`src/rtl/jtag_bus_sequencer_if.sv`:
```
// Register-bus connection between jtag_bus_sequencer (master) and a register
// slave. One request/acknowledge transaction at a time.
//   bus_req   : transaction request, held until bus_ack or timeout
//   bus_we    : 1 = write, valid only while bus_req is high
//   bus_addr  : transaction address
//   bus_wdata : write data
//   bus_ack   : slave completion, sampled on the rising clock edge
//   bus_rdata : read data, valid together with bus_ack
interface jtag_bus_sequencer_if #(
  parameter int ADDR_W = 7,
  parameter int DATA_W = 8
);
  logic              bus_req;
  logic              bus_we;
  logic [ADDR_W-1:0] bus_addr;
  logic [DATA_W-1:0] bus_wdata;
  logic              bus_ack;
  logic [DATA_W-1:0] bus_rdata;

  modport master (
    output bus_req, bus_we, bus_addr, bus_wdata,
    input  bus_ack, bus_rdata
  );

  modport slave (
    input  bus_req, bus_we, bus_addr, bus_wdata,
    output bus_ack, bus_rdata
  );
endinterface

```
`src/rtl/jtag_bus_sequencer.sv`:
```
// Turns 16-bit USER1 DR scans into single register-bus transactions.
// Owns the USER1 DR shift register, runs a two-state request FSM with a
// wait-cycle timeout, and reports status through the Capture-DR frame.
// Ports:
//   tckutap     : only clock (user-TAP TCK)
//   reset       : asynchronous active-high reset
//   usr1user    : USER1 selected; gates every strobe
//   captureuser : Capture-DR strobe
//   shiftuser   : Shift-DR strobe
//   updateuser  : Update-DR strobe
//   tdiutap     : TDI in
//   tdouser     : TDO out, updated on the falling edge
//   busy        : transaction outstanding
//   bus         : register-bus master side
// Command frame : [15] wr, [14:8] addr, [7:0] data.
// Capture frame : [15] 1, [14:11] seq, [10] overrun, [9] err, [8] busy,
//                 [7:0] last read data.
module jtag_bus_sequencer #(
  parameter int ADDR_W  = 7,
  parameter int DATA_W  = 8,
  parameter int TIMEOUT = 15
) (
  input  logic tckutap,
  input  logic reset,
  input  logic usr1user,
  input  logic captureuser,
  input  logic shiftuser,
  input  logic updateuser,
  input  logic tdiutap,
  output logic tdouser,
  output logic busy,
  jtag_bus_sequencer_if.master bus
);

  typedef enum logic {IDLE, REQ} state_t;

  // Last wait-counter value before the timeout edge: bus_req stays high for
  // exactly TIMEOUT cycles.
  localparam logic [7:0] WAIT_LAST = 8'(TIMEOUT - 1);

  state_t            state;
  logic [15:0]       sr;
  logic [7:0]        wait_cnt;
  logic              req_reg;
  logic              we_reg;
  logic              busy_reg;
  logic [ADDR_W-1:0] addr_reg;
  logic [DATA_W-1:0] wdata_reg;
  logic [DATA_W-1:0] rdata_reg;
  logic [3:0]        seq_reg;
  logic              err_reg;
  logic              ovr_reg;

  logic cap, sh, upd;
  logic ack_hit, timeout_hit, ovr_set;
  logic [15:0] frame;

  assign cap = usr1user & captureuser;
  assign sh  = usr1user & shiftuser;
  assign upd = usr1user & updateuser;

  // Ack wins over a timeout falling on the same edge.
  assign ack_hit     = (state == REQ) & bus.bus_ack;
  assign timeout_hit = (state == REQ) & ~bus.bus_ack & (wait_cnt == WAIT_LAST);
  assign ovr_set     = (state == REQ) & upd;

  assign frame = {1'b1, seq_reg, ovr_reg, err_reg, busy_reg, rdata_reg};

  always_ff @(posedge tckutap or posedge reset) begin
    if (reset) begin
      state     <= IDLE;
      sr        <= '0;
      wait_cnt  <= '0;
      req_reg   <= 1'b0;
      we_reg    <= 1'b0;
      busy_reg  <= 1'b0;
      addr_reg  <= '0;
      wdata_reg <= '0;
      rdata_reg <= '0;
      seq_reg   <= '0;
      err_reg   <= 1'b0;
      ovr_reg   <= 1'b0;
    end else begin
      // Capture beats shift on the same edge.
      if (cap) begin
        sr <= frame;
      end else if (sh) begin
        sr <= {tdiutap, sr[15:1]};
      end

      // Sticky flags: a capture clears them, a set on that edge survives.
      err_reg <= timeout_hit | (err_reg & ~cap);
      ovr_reg <= ovr_set | (ovr_reg & ~cap);

      case (state)
        IDLE: begin
          if (upd) begin
            addr_reg  <= sr[14:8];
            wdata_reg <= sr[7:0];
            we_reg    <= sr[15];
            wait_cnt  <= '0;
            req_reg   <= 1'b1;
            busy_reg  <= 1'b1;
            state     <= REQ;
          end
        end
        REQ: begin
          if (ack_hit) begin
            if (!we_reg) begin
              rdata_reg <= bus.bus_rdata;
            end
            seq_reg  <= seq_reg + 4'd1;
            req_reg  <= 1'b0;
            we_reg   <= 1'b0;
            busy_reg <= 1'b0;
            state    <= IDLE;
          end else if (timeout_hit) begin
            req_reg  <= 1'b0;
            we_reg   <= 1'b0;
            busy_reg <= 1'b0;
            state    <= IDLE;
          end else begin
            wait_cnt <= wait_cnt + 8'd1;
          end
        end
        default: state <= IDLE;
      endcase
    end
  end

  // TDO changes on the falling edge so the host samples it stable.
  always_ff @(negedge tckutap or posedge reset) begin
    if (reset) begin
      tdouser <= 1'b0;
    end else begin
      tdouser <= usr1user ? sr[0] : 1'b0;
    end
  end

  assign busy          = busy_reg;
  assign bus.bus_req   = req_reg;
  assign bus.bus_we    = we_reg;
  assign bus.bus_addr  = addr_reg;
  assign bus.bus_wdata = wdata_reg;

endmodule

```
`src/flat_wrapper.sv`:
```
// flat-port wrapper written by rule: the top's interface ports become plain ports
module jtag_bus_sequencer_flat 
#(
  parameter int ADDR_W  = 7,
  parameter int DATA_W  = 8,
  parameter int TIMEOUT = 15
)
  (tckutap, reset, usr1user, captureuser, shiftuser, updateuser, tdiutap, tdouser, busy, bus_bus_req, bus_bus_we, bus_bus_addr, bus_bus_wdata, bus_bus_ack, bus_bus_rdata);
  jtag_bus_sequencer_if #(.ADDR_W(ADDR_W), .DATA_W(DATA_W)) bus_i ();
  input  logic tckutap;
  input  logic reset;
  input  logic usr1user;
  input  logic captureuser;
  input  logic shiftuser;
  input  logic updateuser;
  input  logic tdiutap;
  output logic tdouser;
  output logic busy;
  output wire logic [$bits(bus_i.bus_req)-1:0] bus_bus_req;
  output wire logic [$bits(bus_i.bus_we)-1:0] bus_bus_we;
  output wire logic [$bits(bus_i.bus_addr)-1:0] bus_bus_addr;
  output wire logic [$bits(bus_i.bus_wdata)-1:0] bus_bus_wdata;
  input wire logic [$bits(bus_i.bus_ack)-1:0] bus_bus_ack;
  input wire logic [$bits(bus_i.bus_rdata)-1:0] bus_bus_rdata;
  assign bus_bus_req = bus_i.bus_req;
  assign bus_bus_we = bus_i.bus_we;
  assign bus_bus_addr = bus_i.bus_addr;
  assign bus_bus_wdata = bus_i.bus_wdata;
  assign bus_i.bus_ack = bus_bus_ack;
  assign bus_i.bus_rdata = bus_bus_rdata;
  jtag_bus_sequencer #(.ADDR_W(ADDR_W), .DATA_W(DATA_W), .TIMEOUT(TIMEOUT)) u_core (.tckutap(tckutap), .reset(reset), .usr1user(usr1user), .captureuser(captureuser), .shiftuser(shiftuser), .updateuser(updateuser), .tdiutap(tdiutap), .tdouser(tdouser), .busy(busy), .bus(bus_i));
endmodule
```
`config.mk`:
```
export PLATFORM = ihp-sg13g2
export DESIGN_NAME = jtag_bus_sequencer_flat
export DESIGN_NICKNAME = d
export VERILOG_FILES = /design/src/rtl/jtag_bus_sequencer_if.sv /design/src/rtl/jtag_bus_sequencer.sv /design/src/flat_wrapper.sv
export SDC_FILE = /design/constraint.sdc
export NUM_CORES = 1
export LEC_CHECK = 0
export ABC_AREA = 1
export BUFFER_PORTS_ARGS = -buffer_cell sg13g2_buf_4
export CELL_PAD_IN_SITES_DETAIL_PLACEMENT = 2
export CELL_PAD_IN_SITES_GLOBAL_PLACEMENT = 2
export CORE_MARGIN = 17
export CORE_UTILIZATION = 41
export CTS_CLUSTER_DIAMETER = 80
export DETAILED_ROUTE_END_ITERATION = 12
export HOLD_SLACK_MARGIN = 0.12
export PLACE_DENSITY = 0.92
export SYNTH_ARGS = -nofsm -noshare
export SYNTH_HDL_FRONTEND = slang
export SYNTH_SLANG_ARGS = --single-unit
export TNS_END_PERCENT = 20
```
`constraint.sdc`:
```
create_clock -name tckutap -period 3.99 [get_ports tckutap]
set_clock_uncertainty 0.2 [all_clocks]
set_input_delay 0.798 -clock tckutap [delete_from_list [all_inputs] [get_ports tckutap]]
set_output_delay 0.798 -clock tckutap [all_outputs]
set_load 0.1 [all_outputs]
```
Word level (Yosys, flattened, before mapping):

Index checks and enable logic that the tools add are counted.

* add/sub/neg operators: 2
* eq/ne operators: 5
* muxes and demuxes: 17
* bitwise logic cells: 15
* reduce and logical (&&, ||, !) cells: 6

Operators with widths (number)
* 16-bit 2-to-1 mux: 2
* 8-bit 2-to-1 mux: 3
* 8-bit case mux with 2 select lines: 1
* 1-bit bitwise AND: 9
* 8-bit by 1-bit adder with 8-bit output (second input constant): 1
* 8-bit by 4-bit equality test with 1-bit output (second input constant): 1
* 1-bit 2-to-1 mux: 8
* 1-bit case mux with 2 select lines: 3
* 2-bit AND reduction: 3
* 3-bit AND reduction: 2
* 4-bit by 1-bit adder with 4-bit output (second input constant): 1
* 2-bit != test (second input constant): 2
* 1-bit NOT: 4
* 3-bit != test (second input constant): 1
* 2-bit by 1-bit != test with 1-bit output (second input constant): 1
* 1-bit bitwise OR: 2
* 2-bit nonzero test: 1

* bits in registers: 57
* input bits: 16
* output and inout bits: 19
* logic and storage cells: 57

Longest topological paths before layout:

Gate-level depths: netlist of the first run.

* depth after elaboration: 6
* depth in mapped cells: 8
* gate-level depth less buffers: 8

==> flow_summary.toml, run 1 <==
[timing]
worstMarginPinSlew_ns = 0.312
finalSetupViolCount = 0
rsz0062_at_grt = "false"
setup_slack_ns = 0.297
drv_fanout = 1
relSlewSlack = 0.875
finalHoldViolCount = 0
slew_violations = 0
setup_tns_ns = 0

[yosys]
synth_simple_gate_area_frac = 0.159
netlist_area_sq_um = 4740
yosysSeqAreaShare = 0.589
synthTopCellsByArea = "dfrbpq_1 (59%), nand2_1 (8.0%), o21ai_1 (6.9%)"
syn_avg_cell_area_sq_um = 17.2
synth_seq_cells = 57
yosys.area.top_type_share = 0.589
synth-compound-area-share = 0.109
synth_comb_area_leader = "simple AND/OR/NAND/NOR gates"
synth_xor_area_frac = 0.00918
synthCells = 275
ys_types = 26
synth_area_leader_cell = "dfrbpq_1"
synth_warnings = 1
synth.area.mux_share = 0.0497
synth_nets = 291

[min_path]
hp-class = "register to register"
min-delay-start = "u_core.bus.bus_addr[0]"

[global_route]
grt_max_degree = 17
grt-ovfl-total = 0
grt_use_total = 0.0885
grt_pass1_wl_um = 18800
grt_pass1_vias = 2415
antenna_found_initial = 0

[cells_and_area]
final_cell_area_sq_um = 5840
largest_register_ff_count = 16
final_layout_size_suffix_gt1_frac = 0.178
multiInputGateArea_sq_um = 1550
area_delta_synth_final_pct = 23.2
fill_cells = 650
diodes = 0
final_cell_mix = "dfrbpq_1 (57), nand2_1 (52), inv_1 (40)"
layout_commonest_cell = "dfrbpq_1"
fin_nets = 364
top_register = "u_core.sr"
seq_area_sq_um = 2790
stdcell_count = 354

[clock_network]
numClockSinks = 57
clk_pin_slew_ns = 0.04
postCtsSetupBuffers = 0
cts_root_buffer = "buf_4"
clockBufferDepth = 2
clk_latency_ns = 0.33
htreeDepth = 4
cts_tree = "built"
cts_inserted_buffers = 17

[floorplan]
num_rows = 27
pin_count = 35
die-height_um = 142
coreArea_sq_um = 10900
start_util = 0.434
die-area_sq_um = 20000
die-width_um = 142
n_tap_cell = 0

[worst_setup_path]
required_ns = 2.99
crit_family = "flip-flops"
arrival_ns = 2.69
crit_chain = "buf_4"
critPathBufInv = 1
slowest_delay_ns = 0.19
endpoint_kind = "output port"
cp-startpoint = "u_core.tdouser"
worst-path-max-fanout = 1
crit_slowest_cell = "dfrbpq_1"
reg2reg_from = "u_core.sr[0]"
crit_type = "register to output port"
cp-start-kind = "register"

[drt]
route.detailed.drc = 0
wl_metal2_um = 6940
route.metal3.wl_um = 4540
vias = 2265
first_iter_violations = 206
drt.antenna.violating_nets = 0
wl_metal4_um = 437
wl_per_cell_um = 33.7
routed_wl_um = 11900
drt-vias-per-instance = 6.40
drt_first_pass_iters = 4

[outcome]
failed_checks = "max-fanout violations"
status = "complete, but fails checks"

[placed_design]
gp_congestion = 0.470
dp_slack_ns = 0.665
hpwl_um = 7290
dp_cells = 319
port_buffers = 34
place_area_sq_um = 5240

[job]
max-cap-violations = 0

[power]
vdd_ir_drop_max_mv = 7.97
power_density_nw_per_um2 = 394
p_leak_nw = 354
[final timing paths]
check,cells after the start,slack (ns),endpoint
max,1,0.30,tdouser
max in group asynchronous,2,1.10,u_core.tdouser
min in group asynchronous,3,0.73,u_core.sr[15]
min reg2reg,2,0.12,u_core.bus.bus_addr[0]
min,2,0.12,u_core.bus.bus_addr[0]
max reg2reg,2,1.36,u_core.tdouser
[where the power goes]
group,total [mW],switching [mW],internal (mW)
registers,1.12,0.0923,1.03
clock network,0.498,0.187,0.311
logic,0.683,0.457,0.227
total,2.31,0.736,1.57
[synthesized netlist by cell type]
library cell / number
nor3_2: 1
buf_1: 6
nand2b_1: 1
xnor2_1: 2
dfrbpq_1: 57
buf_8: 4
nor2_2: 1
xor2_1: 1
nor3_1: 4
mux2_1: 13
nor2_1: 17
nand2_2: 3
inv_1: 34
inv_2: 2
nor4_1: 1
o21ai_1: 36
a21oi_1: 15
nand3_1: 13
inv_8: 1
a21o_1: 1
nand2_1: 52
nand4_1: 1
inv_4: 3
a22oi_1: 4
nor2b_1: 1
buf_2: 1
[through the flow]
stage | hold slack (ns) | util | power (mW)
2_1_floorplan | 0.0616 | - | 1.54
3_3_place_gp | 0.0736 | 0.480 | 1.70
3_5_place_dp | 0.0837 | 0.480 | 1.72
4_1_cts | 0.123 | 0.535 | 2.30
5_1_grt | 0.135 | 0.535 | 2.40
6_report | 0.120 | 0.535 | 2.31
[per-layer routing]
metal / share of wire / global-route usage
Metal2: 0.58 / 0.247
Metal3: 0.38 / 0.119
Metal4: 0.037 / 0.00348
Metal5: 0.00059 / 0
[cell type report]
type	count	area share
multi-input combinational	167	0.266
clock inverter	8	0.00745
inverter	39	0.0422
clock buffer	18	0.0683
sequential	57	0.478
timing repair buffer	65	0.138
[what timing repair did]
action / CTS / global route
hold buffers: 10 / 0
gates resized for setup: 0 / 0
hold endpoints to repair: 10 / 0
[cell families (layout without fill, tap and decap cells)]
group	count (synthesis)	in the layout
simple gates	95	95
flops	57	57
compound gates	56	56
buf+inv	51	130
mux	13	13
xor+xnor	3	3
(Power assumes the default switching activity.)
==> inputs of run 2 (changes only) <==
Settings changed: ABC_AREA 1 to unset, CORE_UTILIZATION 41 to 44, PLACE_DENSITY 0.92 to 0.94.
==> flow_summary.toml, run 2 <==
[min_path]
holdPathStages = 1
hp-class = "register to register"
holdPathEnd = "u_core.seq_reg[1]"
min-delay-start = "u_core.seq_reg[1]"

[drt]
first_iter_violations = 111
drt.antenna.violating_nets = 0
vias = 1800
routed_wl_um = 9240
wl_metal2_um = 5450
wl_metal4_um = 138
drt_first_pass_iters = 4
route.detailed.drc = 0
drt-vias-per-instance = 6.41
route.metal3.wl_um = 3650
wl_per_cell_um = 32.9

[cells_and_area]
final_cell_area_sq_um = 5520
largest_register_ff_count = 16
area_delta_synth_final_pct = 23.3
diodes = 0
final_cell_mix = "dfrbpq_1 (57), buf_4 (35), mux2_1 (25), o21ai_1 (25), buf_1 (22)"
layout_commonest_cell = "dfrbpq_1"
stdcell_count = 281
final_layout_size_suffix_gt1_frac = 0.217
fin_nets = 292
post-route-util = 0.560
top_register = "u_core.sr"

[yosys]
synth_area_leader_cell = "dfrbpq_1"
synth_seq_cells = 57
synth_warnings = 1
netlist_area_sq_um = 4470
synthTopCellsByArea = "dfrbpq_1 (62%), mux2_1 (10%), o21ai_1 (5.1%)"
yosysSeqAreaShare = 0.624
synth_most_common_cell = "dfrbpq_1"
synthCells = 205
ys_types = 30
synth_common_cells = "dfrbpq_1 (57), mux2_1 (25), o21ai_1 (25)"
synth_nets = 221
synth_ff_type = "dfrbpq_1"
yosys.area.top_type_share = 0.624
syn_avg_cell_area_sq_um = 21.8

[floorplan]
die-width_um = 135
die-height_um = 135
coreArea_sq_um = 9860
pin_count = 35
num_rows = 26
n_tap_cell = 0
start_util = 0.454
die-area_sq_um = 18200

[clock_network]
cts-hold-fix-buffers = 7
clockBufferDepth = 2
htreeDepth = 4
numClockSinks = 57
cts_inserted_buffers = 17
ctsResizeCount = 0
cts_root_buffer = "buf_4"
clk_latency_ns = 0.33
clk_pin_slew_ns = 0.03
cts_tree = "built"
postCtsSetupBuffers = 0

[timing]
relSlewSlack = 0.857
rsz0062_at_grt = "false"
setup_slack_ns = 0.345
setup_tns_ns = 0
finalHoldViolCount = 0
worstMarginPinSlew_ns = 0.358
slew_violations = 0
whs_ns = 0.114
drv_fanout = 1
finalSetupViolCount = 0

[worst_setup_path]
cp-start-kind = "register"
arrival_ns = 2.65
crit_chain = "buf_4"
endpoint_kind = "output port"
critPathBufInv = 1
crit_type = "register to output port"
regToRegEndpoint = "u_core.tdouser"
reg2reg_from = "u_core.sr[0]"
worst-path-max-fanout = 1
slowest_delay_ns = 0.17
crit_slowest_cell = "dfrbpq_1"
r2r_slack_ns = 1.39
reg2reg_depth = 1
required_ns = 2.99
crit_family = "flip-flops"

[placed_design]
port_buffers = 34
dp_cells = 250
gp_congestion = 0.466
hpwl_um = 6450
dp_slack_ns = 0.676
place_area_sq_um = 4970

[power]
power_density_nw_per_um2 = 373
vdd_ir_drop_max_mv = 2.31
total_power_mw = 2.06
p_leak_nw = 307

[global_route]
grt_pass1_vias = 2033
antenna_found_initial = 0
grt_use_total = 0.0780
grt_pass1_wl_um = 14900
grt-ovfl-total = 0
grt_max_degree = 17

[job]
max-cap-violations = 0

[outcome]
status = "complete, but fails checks"
failed_checks = "max-fanout violations"
[run 2: cell types whose count changed after synthesis, sizes merged, moves of 9 or more]
cell | before | now
inv | 40 | 8
a22oi | 4 | 16
a21oi | 15 | 5
nor2 | 18 | 5
mux2 | 13 | 25
nand3 | 13 | 4
nand2 | 55 | 22
o21ai | 36 | 25
[run 2: final cells by class]
cell class	instances	area [sq um]
Clock buffer	17	392
Multi-Input combinational cell	129	1480
Inverter	7	39.9
Fill cell	567	4340
Sequential cell	57	2790
Timing Repair Buffer	63	767
Clock inverter	8	43.5
[run 2: worst max path at each step]
stage	startpoint	endpoint	slack, ns	cells after the start
finish	u_core.tdouser	tdouser	0.34	1
global route	u_core.tdouser	tdouser	0.29	1
CTS	u_core.tdouser	tdouser	0.33	1
detailed placement	u_core.tdouser	tdouser	0.68	1
global placement	u_core.tdouser	tdouser	0.68	1
floorplan	reset	u_core.tdouser	0.30	1
[run 2: per-layer routing]
| layer | vias to the layer above | share of wire | global-route usage |
|---|---|---|---|
| Metal2 | 852 | 0.59 | 0.217 |
| Metal5 | - | 0 | 0 |
| Metal3 | 22 | 0.40 | 0.108 |
| Metal4 | 0 | 0.015 | 0 |
| Metal1 | 926 | - | - |
[run 2: power by group]
| group | total (mW) | internal (mW) | switching (mW) |
|---|---|---|---|
| logic | 0.497 | 0.176 | 0.321 |
| registers | 1.08 | 0.998 | 0.0797 |
| clock network | 0.483 | 0.308 | 0.175 |
[run 2: kinds of logic after synthesis]
kind of cell              synth area share
DFF                                  0.624
AOI/OAI and AO/OA                    0.102
and+or+nand+nor                      0.111
buffers and inverters               0.0446
xor gates and xnor gates            0.0162
muxes                                0.101
